$ cat config.mk
export PLATFORM = asap7
export DESIGN_NAME = mux2_rr_arbiter
export DESIGN_NICKNAME = d
export VERILOG_FILES = /design/src/rtl/mux2_rr_arbiter.sv
export SDC_FILE = /design/constraint.sdc
export NUM_CORES = 1
export LEC_CHECK = 0
export BUFFER_PORTS_ARGS = -buffer_cell BUFx2_ASAP7_75t_R
export CAP_MARGIN = 0
export CORE_MARGIN = 2.5
export CORE_UTILIZATION = 40
export CORNER = BC
export DETAILED_ROUTE_END_ITERATION = 8
export RECOVER_POWER = 50
export SLEW_MARGIN = 20
export SYNTH_ARGS = -nofsm -noshare
export SYNTH_HDL_FRONTEND = slang
export SYNTH_SLANG_ARGS = --single-unit
export TNS_END_PERCENT = 100
$ cat constraint.sdc
# times in ps, capacitances in fF
create_clock -name CLK -period 200 [get_ports CLK]
set_clock_uncertainty 15 [all_clocks]
set_input_delay 10 -clock CLK [delete_from_list [all_inputs] [get_ports CLK]]
set_output_delay 10 -clock CLK [all_outputs]
set_load 5 [all_outputs]
$ cat src/rtl/mux2_rr_arbiter.sv
`default_nettype none
// ============================================================================
// Module   : mux2_rr_arbiter
// Brief    : Two-requester round-robin arbiter that drives the select of a
//            shared 2:1 mux, registers the mux output with a valid strobe,
//            and bounds how long one requester may hold the datapath while
//            the other is waiting.
// Revision : 1.0 - initial release
// ============================================================================
module mux2_rr_arbiter #(
  parameter int WIDTH    = 1,
  parameter int MAX_HOLD = 8
) (
  input  logic             CLK,
  input  logic             RST_N,
  input  logic             REQ0,
  input  logic             REQ1,
  input  logic [WIDTH-1:0] D0,
  input  logic [WIDTH-1:0] D1,
  output logic             GNT0,
  output logic             GNT1,
  output logic             SEL,
  output logic [WIDTH-1:0] Y,
  output logic             VALID
);

  // Hold counter only needs to reach MAX_HOLD-1; keep at least one bit.
  localparam int            HOLD_W    = (MAX_HOLD > 1) ? $clog2(MAX_HOLD) : 1;
  localparam logic [HOLD_W-1:0] HOLD_LAST = HOLD_W'(MAX_HOLD - 1);

  localparam logic [1:0] ST_IDLE   = 2'd0;
  localparam logic [1:0] ST_GRANT0 = 2'd1;
  localparam logic [1:0] ST_GRANT1 = 2'd2;

  logic [1:0]        state_q,      state_d;
  logic [HOLD_W-1:0] hold_cnt_q,   hold_cnt_d;
  logic              last_owner_q, last_owner_d;
  logic [WIDTH-1:0]  y_q,          y_d;
  logic              valid_q,      valid_d;

  logic              granted;

  assign granted = (state_q == ST_GRANT0) || (state_q == ST_GRANT1);

  // Grant state machine: next owner, hold-count tracking and fairness memory.
  always_comb begin
    state_d      = state_q;
    hold_cnt_d   = hold_cnt_q;
    last_owner_d = last_owner_q;

    case (state_q)
      ST_IDLE: begin
        if (REQ0 && REQ1) begin
          // Contention from idle goes to whoever did not own it last.
          state_d = last_owner_q ? ST_GRANT0 : ST_GRANT1;
        end else if (REQ0) begin
          state_d = ST_GRANT0;
        end else if (REQ1) begin
          state_d = ST_GRANT1;
        end
      end
      ST_GRANT0: begin
        if (!REQ0) begin
          // Release hands straight over with no idle bubble.
          state_d = REQ1 ? ST_GRANT1 : ST_IDLE;
        end else if (REQ1 && (hold_cnt_q == HOLD_LAST)) begin
          state_d = ST_GRANT1;
        end
      end
      ST_GRANT1: begin
        if (!REQ1) begin
          state_d = REQ0 ? ST_GRANT0 : ST_IDLE;
        end else if (REQ0 && (hold_cnt_q == HOLD_LAST)) begin
          state_d = ST_GRANT0;
        end
      end
      default: begin
        state_d = ST_IDLE;
      end
    endcase

    // The counter saturates so an uncontended owner is preempted at once
    // when the other side finally requests.
    if (state_d != state_q) begin
      hold_cnt_d = '0;
    end else if (granted && (hold_cnt_q != HOLD_LAST)) begin
      hold_cnt_d = hold_cnt_q + 1'b1;
    end

    if (state_d == ST_GRANT0) begin
      last_owner_d = 1'b0;
    end else if (state_d == ST_GRANT1) begin
      last_owner_d = 1'b1;
    end
  end

  // Datapath: capture the granted requester's data; hold Y otherwise so the
  // idle requester's inputs never reach the output.
  always_comb begin
    y_d     = y_q;
    valid_d = 1'b0;
    if (granted) begin
      y_d     = (state_q == ST_GRANT1) ? D1 : D0;
      valid_d = 1'b1;
    end
  end

  // State and datapath registers with asynchronous active-low reset.
  always_ff @(posedge CLK or negedge RST_N) begin
    if (!RST_N) begin
      state_q      <= ST_IDLE;
      hold_cnt_q   <= '0;
      last_owner_q <= 1'b1;
      y_q          <= '0;
      valid_q      <= 1'b0;
    end else begin
      state_q      <= state_d;
      hold_cnt_q   <= hold_cnt_d;
      last_owner_q <= last_owner_d;
      y_q          <= y_d;
      valid_q      <= valid_d;
    end
  end

  assign GNT0  = (state_q == ST_GRANT0);
  assign GNT1  = (state_q == ST_GRANT1);
  assign SEL   = GNT1;
  assign Y     = y_q;
  assign VALID = valid_q;

endmodule
`default_nettype wire
==> results of run 1 <==
worst paths after layout:
| path | slack (ps) | depth (start not counted) | to |
|---|---|---|---|
| setup / recovery | 16 | 4 | hold_cnt_q[0]$_DFFE_PN0P_ |
| hold / removal | 8 | 5 | Y$_DFFE_PN0P_ |
| setup reg to reg | 16 | 4 | hold_cnt_q[0]$_DFFE_PN0P_ |
| hold reg to reg | 49 | 3 | last_owner_q$_DFFE_PN1P_ |
| max in group asynchronous | 137 | 5 | last_owner_q$_DFFE_PN1P_ |
| min in group asynchronous | 10 | 5 | Y$_DFFE_PN0P_ |
synthesized netlist by cell type:
cell / count / area [um2]
TIEHIx1: 1 / 0.0437
NOR2x1: 3 / 0.262
INVx1: 9 / 0.394
BUFx2: 3 / 0.219
OAI21x1: 2 / 0.233
AND2x2: 6 / 0.525
XNOR2x2: 1 / 0.160
AOI22x1: 1 / 0.146
OR3x1: 2 / 0.175
AOI21x1: 1 / 0.117
AND3x1: 3 / 0.262
BUFx6f: 1 / 0.146
OA21x2: 1 / 0.102
OA211x2: 5 / 0.583
AO221x1: 1 / 0.146
NAND2x1: 5 / 0.437
AO21x1: 6 / 0.525
OR4x1: 1 / 0.102
OR2x2: 2 / 0.175
NOR3x1: 1 / 0.160
DFFASRHQNx1: 8 / 3.03
logic make-up after synthesis:
kind of cell | after synthesis | share of synthesized area
simple gates | 23 | 0.264
compound gates | 17 | 0.233
buf+inv | 13 | 0.0954
flops | 8 | 0.382
xor+xnor | 1 | 0.0202
other cells | 1 | 0.00550
cell type report:
type                       count  share of cell area
tap                           30              0.0810
timing repair buffer          24               0.169
multi-input combinational     41               0.381
sequential                     8               0.281
inverter                       9              0.0364
tie                            8              0.0324
clock buffer                   3              0.0202
registers in the layout (all words and copies together) (netlist names):
| signal | count |
|---|---|
| Y | 1 |
| VALID | 1 |
| hold_cnt_q | 3 |
| state_q | 2 |
| last_owner_q | 1 |
per-layer routing:
| metal | global-route usage | vias up | part of all wire |
|---|---|---|---|
| M4 | 0.0155 | 10 | 0.089 |
| M6 | 0 | 0 | 0 |
| M7 | 0 | - | 0 |
| M5 | 0.0115 | 0 | 0.044 |
| M2 | 0.0500 | 338 | 0.39 |
| M3 | 0.0420 | 25 | 0.47 |
| M1 | - | 260 | - |
through the flow:
| stage | hold WS [ps] | area (um2) | utilization | instances |
|---|---|---|---|---|
| 2_1_floorplan | -30.8 | 8.25 | - | 70 |
| 3_3_place_gp | 0.141 | 9.93 | 0.560 | 111 |
| 3_5_place_dp | 0.106 | 9.93 | 0.560 | 111 |
| 4_1_cts | 6.71 | 10.8 | 0.610 | 123 |
| 5_1_grt | 8.52 | 10.8 | 0.610 | 123 |
| 6_report | 7.78 | 10.8 | 0.610 | 123 |
power by group through the flow:
stage                     clock network [uW]  registers (uW)  logic (uW)
after floorplan                            0            66.8        65.5
after global placement                     0            69.4        81.4
after detailed placement                   0            69.5        81.3
after CTS                               41.1            68.6        86.8
after global routing                    43.0            69.3        90.8
final                                   40.2            68.4        86.0
critical path: stages (launching register included):
cell and delay, ps:
DFFASRHQNx1 60, AND2x2 25, OA211x2 24, AO221x1 26
OA211x2 29
==> metrics, run 1 <==
outcome complete, no violations; Clock Power Share 0.207; Area Growth Syn to Fin 36.0%; M4 Wirelength 14 um; Worst VDD drop 4.52 mV; IO Port Bufs 10; Req. time, crit path 208 ps; first-pass GRT wire length 270 um; Register Area 3.03 um2; register bit count reported by yosys 8; Vias 633; clock-pin slew on the worst setup and hold paths 11 ps; HPWL after DPL 127 um; Pwr Density 18000 nW/um2; final wirelength 158 um; commonest cells after routing, fill and taps aside BUFx2, INVx1, DFFASRHQNx1, TIEHIx1; maximum clock rate 5420 MHz; Hold Crit Class input pin to flop; Fillers 119; CP Capture Type flop; cell count after synthesis 63; P_sw 73.6 uW; DRT iter0 DRCs 28; crit share post-route 0.922; final setup fails 0; grt total ovfl 0; crit path time final 184 ps; root buffer cell BUFx2; final hold vios 0; Max Cap Viol 0; number of H-tree levels 1; Starting Density 0.449; leak pwr 0.00534 uW; Max Slew Vio Count 0; Ys Warns 1; die area 89.4 um2; number of global-route vias before repair 612; Final ANT Viol Nets 0; Hold Crit Start D1; Combinational Power Share 0.442; crit path from state_q[1]$_DFF_PN0_; vias per cell 5.15; DR WL M3 74 um; Reg power frac 0.351; commonest non-fill, non-tap cell in the layout BUFx2; core footprint 17.7 um2; fraction of layout cells with a size suffix above 1 0.452; Net Sw Frac 0.378; drt drc 0; I/O pin cnt 11; GPL Wtd Cong 0.492; Worst-Margin Slew 49.9 ps; worst r2r src state_q[1]$_DFF_PN0_; DP Worst Slack 17.6 ps; CTS tree built; worst-path fanout max 8; Nets 101; Die W 9.46 um; setup TNS 0 ps; CTS-repair resized insts 0; post-synthesis sequential area ratio 0.382; count of cell types in the netlist 21; crit path DAT 192 ps; Int Power 121 uW; total CTS buffers 3; later-pin clock latency in the skew report 27 ps; # diodes 0; Setup Buffers After CTS 0; Sink Count 8; gr usage total 0.0242; wire per inst 1.28 um; Clock Tree Buf Depth 2; M2 Wirelength 61 um; area of the multi-input gates 4.11 um2; number of detailed-route iterations in the first pass 2; startpoint types flop; Cell Rows 15; Avg Synthesized Cell Area 0.126 um2; total power 195 uW; Post-CTS Hold Fix Bufs 9; Post-Syn Area 7.95 um2; largest net degree at the start of global routing 9; Final WS setup 15.6 ps; worst setup path category flop to flop; Slew HR 0.844; RSZ-0062 raised after global routing false; Die Height 9.46 um
Note: power is estimated with default switching activity, not from simulation.
==> run 2, diff against run 1 <==
--- a/config.mk
+++ b/config.mk
@@ -11,6 +11,7 @@
 export CORE_UTILIZATION = 40
 export CORNER = BC
 export DETAILED_ROUTE_END_ITERATION = 8
+export PLACE_DENSITY_LB_ADDON = 0.1
 export RECOVER_POWER = 50
 export SLEW_MARGIN = 20
 export SYNTH_ARGS = -nofsm -noshare
==> metrics, run 2 (synthesized netlist as in run 1, its figures left out) <==
Hold Crit Class input pin to flop; vias per cell 5.17 (+0.50%); Final ANT Viol Nets 0 (unchanged); number of flip-flops in the largest register 3 (unchanged); later-pin clock latency in the skew report 27 ps (about the same); number of detailed-route iterations in the first pass 3 (+1); reg2reg setup slack 20 ps (+5 ps); crit share post-route 0.898 (-0.0235); fraction of layout cells with a size suffix above 1 0.446 (-0.00596); startpoint types flop; Clock Power Share 0.210 (+0.003); core footprint 17.7 um2 (unchanged); # diodes 0 (unchanged); Hold WS 7.70 ps (-0.0815 ps); I/O pin cnt 11 (unchanged); crit path DAT 189 ps (-4 ps); Top Registers hold_cnt_q: 3 flops, state_q: 2 flops; largest net degree at the start of global routing 12 (+3); IO Port Bufs 10 (unchanged); Int Power 120 uW (-0.95%); global route hottest layer M2; routing usage on M3 0.0382 (-0.00379); Reg power frac 0.349 (-0.002); Worst VDD drop 5.14 mV (+14%); Die W 9.46 um (unchanged); Slew HR 0.872 (+0.0282); root buffer cell BUFx2; Combinational Power Share 0.441 (about the same); CP Capture Type flop; Vias 631 (-0.32%); crit path time final 180 ps (-4.70 ps); final hold vios 0 (unchanged); Clock Tree Buf Depth 2 (unchanged); Starting Density 0.449 (unchanged); global routing usage on M2 0.0496 (-0.000394); worst setup path category flop to flop; Area Growth Syn to Fin 34.9%; drt drc 0 (unchanged); Net Sw Frac 0.382 (+0.00375); worst-path fanout max 4 (-4); total CTS buffers 3 (unchanged); GPL Wtd Cong 0.467 (-5.0%); Pwr Density 18100 nW/um2 (+0.46%); leak pwr 0.00526 uW (-1.5%); CTS tree built; Most flops, register hold_cnt_q; Cell Rows 15 (unchanged); GR Util M4 0.0142 (-0.00137); Setup Buffers After CTS 0 (unchanged); clock-pin slew on the worst setup and hold paths 12 ps (about the same); Nets 100 (-0.99%); Fillers 100 (-16%); Worst-Margin Slew 40.9 ps (-9.02 ps); Max Slew Vio Count 0 (unchanged); Die Height 9.46 um (unchanged); grt total ovfl 0 (unchanged); commonest non-fill, non-tap cell in the layout BUFx2; first-pass GRT wire length 259 um (-4.1%); RSZ-0062 raised after global routing false; P_sw 74.1 uW (+0.64%); Sink Count 8 (unchanged); setup TNS 0 ps (unchanged); wire per inst 1.30 um (+0.82%); Final WS setup 20.4 ps (+4.70 ps); number of H-tree levels 1 (unchanged); commonest cells after routing, fill and taps aside BUFx2, INVx1, DFFASRHQNx1, TIEHIx1; die area 89.4 um2 (unchanged); CTS-repair resized insts 0 (unchanged); final setup fails 0 (unchanged); number of global-route vias before repair 599 (-2.1%); final wirelength 158 um (unchanged); final core occ 0.605 (-0.00494); Req. time, crit path 209 ps (about the same); maximum clock rate 5570 MHz (+2.6%); DRT iter0 DRCs 7 (-75%); gr usage total 0.0226 (-0.00157); Max Cap Viol 0 (unchanged); total power 194 uW (-0.35%); DP Worst Slack 22.2 ps (+4.59 ps); outcome complete, no violations; HPWL after DPL 124 um (-2.5%)
-- run 2: power by group through the flow --
| stage | registers (uW) | logic (uW) | clock network [uW] |
|---|---|---|---|
| floorplan | 66.8 | 65.5 | 0 |
| global placement | 68.6 | 80.5 | 0 |
| detailed placement | 68.8 | 80.6 | 0 |
| CTS | 67.8 | 86.1 | 41.1 |
| global route | 68.3 | 89.6 | 43.0 |
| finish | 67.7 | 85.5 | 40.7 |
-- run 2: timing repair --
| action | in CTS | in global routing |
|---|---|---|
| hold buffers | 9 | 0 |
| setup endpoints to repair | 0 | 0 |
| endpoints found under the hold margin | 12 | 0 |
-- run 2: critical path: stages (launching register included) --
cell and delay [ps]:
DFFASRHQNx1 52, OR3x1 29, OA211x2 24, AO221x1 27, OA211x2 29
-- run 2: metrics by stage --
stage	area, um2	instances
3_5_place_dp	9.84	110
3_3_place_gp	9.84	110
6_report	10.7	122
4_1_cts	10.7	122
5_1_grt	10.7	122
2_1_floorplan	8.25	70
-- run 2: cell type report --
cell class              instances  area, um2  area share
flip-flops and latches          8       3.03       0.283
well taps                      30      0.875      0.0816
tie cells                       8      0.350      0.0327
clock buffers                   3      0.219      0.0204
multi-input cells              41       4.11       0.384
inverters                       9      0.394      0.0367
repair buffers                 23       1.74       0.162
-- run 2: worst paths after layout --
| path | depth (start not counted) | from | end |
|---|---|---|---|
| max reg2reg | 4 | hold_cnt_q[0]$_DFFE_PN0P_ | hold_cnt_q[0]$_DFFE_PN0P_ |
| min | 5 | D1 | Y$_DFFE_PN0P_ |
| min reg2reg | 2 | state_q[0]$_DFF_PN0_ | VALID$_DFF_PN0_ |
| max | 4 | hold_cnt_q[0]$_DFFE_PN0P_ | hold_cnt_q[0]$_DFFE_PN0P_ |
| max in group asynchronous | 5 | RST_N | last_owner_q$_DFFE_PN1P_ |
| min in group asynchronous | 5 | RST_N | Y$_DFFE_PN0P_ |
-- run 2: layer usage --
layer / vias to the layer above / wire length, um
M1: 258 / -
M7: - / 0
M4: 7 / 15
M5: 0 / 7
M2: 334 / 66
M3: 32 / 68
M6: 0 / 0
==> run 3, diff against run 2 <==
--- a/config.mk
+++ b/config.mk
@@ -7,6 +7,8 @@
 export LEC_CHECK = 0
 export BUFFER_PORTS_ARGS = -buffer_cell BUFx2_ASAP7_75t_R
 export CAP_MARGIN = 0
+export CELL_PAD_IN_SITES_DETAIL_PLACEMENT = 1
+export CELL_PAD_IN_SITES_GLOBAL_PLACEMENT = 1
 export CORE_MARGIN = 2.5
 export CORE_UTILIZATION = 40
 export CORNER = BC
==> metrics, run 3 (synthesized netlist as in run 1, its figures left out) <==
HPWL after DPL 140 um (+13%); Req. time, crit path 209 ps (about the same); final wirelength 175 um (+11%); Worst VDD drop 4.27 mV (-17%); Top Registers hold_cnt_q: 3 flops, state_q: 2 flops; final core occ 0.605 (unchanged); IO Port Bufs 10 (unchanged); Setup Buffers After CTS 0 (unchanged); core footprint 17.7 um2 (unchanged); CTS-repair resized insts 0 (unchanged); Max Slew Vio Count 0 (unchanged); first-pass GRT wire length 287 um (+11%); setup TNS 0 ps (unchanged); later-pin clock latency in the skew report 27 ps (about the same); maximum clock rate 5570 MHz (about the same); crit share post-route 0.898 (about the same); gr usage total 0.0258 (+0.00320); Cell Rows 15 (unchanged); worst-path fanout max 4 (unchanged); final hold vios 0 (unchanged); wire per inst 1.43 um (+11%); total CTS buffers 3 (unchanged); Sink Count 8 (unchanged); GPL Wtd Cong 0.504 (+7.8%); fraction of layout cells with a size suffix above 1 0.446 (unchanged); Pwr Density 18100 nW/um2 (+0.16%); largest net degree at the start of global routing 10 (-2); DRT iter0 DRCs 23 (+16); Vias 623 (-1.3%); commonest non-fill, non-tap cell in the layout BUFx2; drt drc 0 (unchanged); Area Growth Syn to Fin 34.9% (unchanged); leak pwr 0.00526 uW (unchanged); CP Capture Type flop; outcome complete, no violations; clock-pin slew on the worst setup and hold paths 11 ps (about the same); Die W 9.46 um (unchanged); die area 89.4 um2 (unchanged); I/O pin cnt 11 (unchanged); crit path time final 180 ps (-0.126 ps); grt total ovfl 0 (unchanged); number of global-route vias before repair 640 (+6.8%); CTS tree built; Starting Density 0.449 (unchanged); startpoint types flop; Hold Crit Class input pin to flop; Final ANT Viol Nets 0 (unchanged); crit path DAT 189 ps (about the same); number of detailed-route iterations in the first pass 2 (-1); root buffer cell BUFx2; RSZ-0062 raised after global routing false; Nets 100 (unchanged); Worst-Margin Slew 42.5 ps (+1.62 ps); Die Height 9.46 um (unchanged); # diodes 0 (unchanged); Slew HR 0.867 (-0.00507); Clock Tree Buf Depth 2 (unchanged); commonest cells after routing, fill and taps aside BUFx2, INVx1, DFFASRHQNx1, TIEHIx1; Hold WS 7.79 ps (+0.0889 ps); final setup fails 0 (unchanged); number of H-tree levels 1 (unchanged); Most flops, register hold_cnt_q; Max Cap Viol 0 (unchanged); worst setup path category flop to flop; vias per cell 5.11 (-1.3%); number of flip-flops in the largest register 3 (unchanged)
## run 3: cell counts in the layout (fill, tap and decap cells not counted)
No cell type changed its count.
## run 3: per-layer routing
layer	vias to the layer above	GRT usage	wire length, um
M3	21	0.0555	94
M6	0	0	0
M1	258	-	-
M2	335	0.0483	62
M7	-	0	0
M5	0	0.00784	5
M4	9	0.0128	13
## run 3: stage by stage
stage | total power [uW] | setup WS [ps] | std cells | area (um2)
2_1_floorplan | 132 | 20.0 | 70 | 8.25
3_3_place_gp | 149 | 21.5 | 110 | 9.84
3_5_place_dp | 150 | 20.8 | 110 | 9.84
4_1_cts | 196 | 19.8 | 121 | 10.6
5_1_grt | 203 | 16.0 | 122 | 10.7
6_report | 194 | 20.5 | 122 | 10.7
## run 3: report_power, final
part           total [uW]  internal (uW)  switching (uW)
registers            68.6           58.8            9.79
logic                85.1           41.0            44.1
clock network        40.6           20.1            20.5
total                 194            120            74.4
## run 3: final cells by class
class	instances	area, um2
Tie cell	8	0.350
Clock buffer	3	0.219
Fill cell	148	7.00
Tap cell	30	0.875
Sequential cell	8	3.03
Inverter	9	0.394
Timing Repair Buffer	23	1.74
Multi-Input combinational cell	41	4.11
## run 3: critical path: stages, from the launching register on
cell and delay, ps:
DFFASRHQNx1 53, OR3x1 29, OA211x2 24, AO221x1 26
OA211x2 29
## run 3: final timing paths
check / endpoint / depth (start not counted) / start / slack (ps)
setup / recovery: hold_cnt_q[0]$_DFFE_PN0P_ / 4 / hold_cnt_q[0]$_DFFE_PN0P_ / 20
hold / removal: Y$_DFFE_PN0P_ / 5 / D1 / 8
setup reg to reg: hold_cnt_q[0]$_DFFE_PN0P_ / 4 / hold_cnt_q[0]$_DFFE_PN0P_ / 20
hold reg to reg: Y$_DFFE_PN0P_ / 2 / state_q[1]$_DFF_PN0_ / 48
max in group asynchronous: last_owner_q$_DFFE_PN1P_ / 5 / RST_N / 137
min in group asynchronous: state_q[0]$_DFF_PN0_ / 5 / RST_N / 11
## run 3: repair_timing
item                                    4_1_cts  5_1_grt
endpoints found under the setup margin        0        0
hold buffers                                  8        1
hold endpoints to repair                     12        1
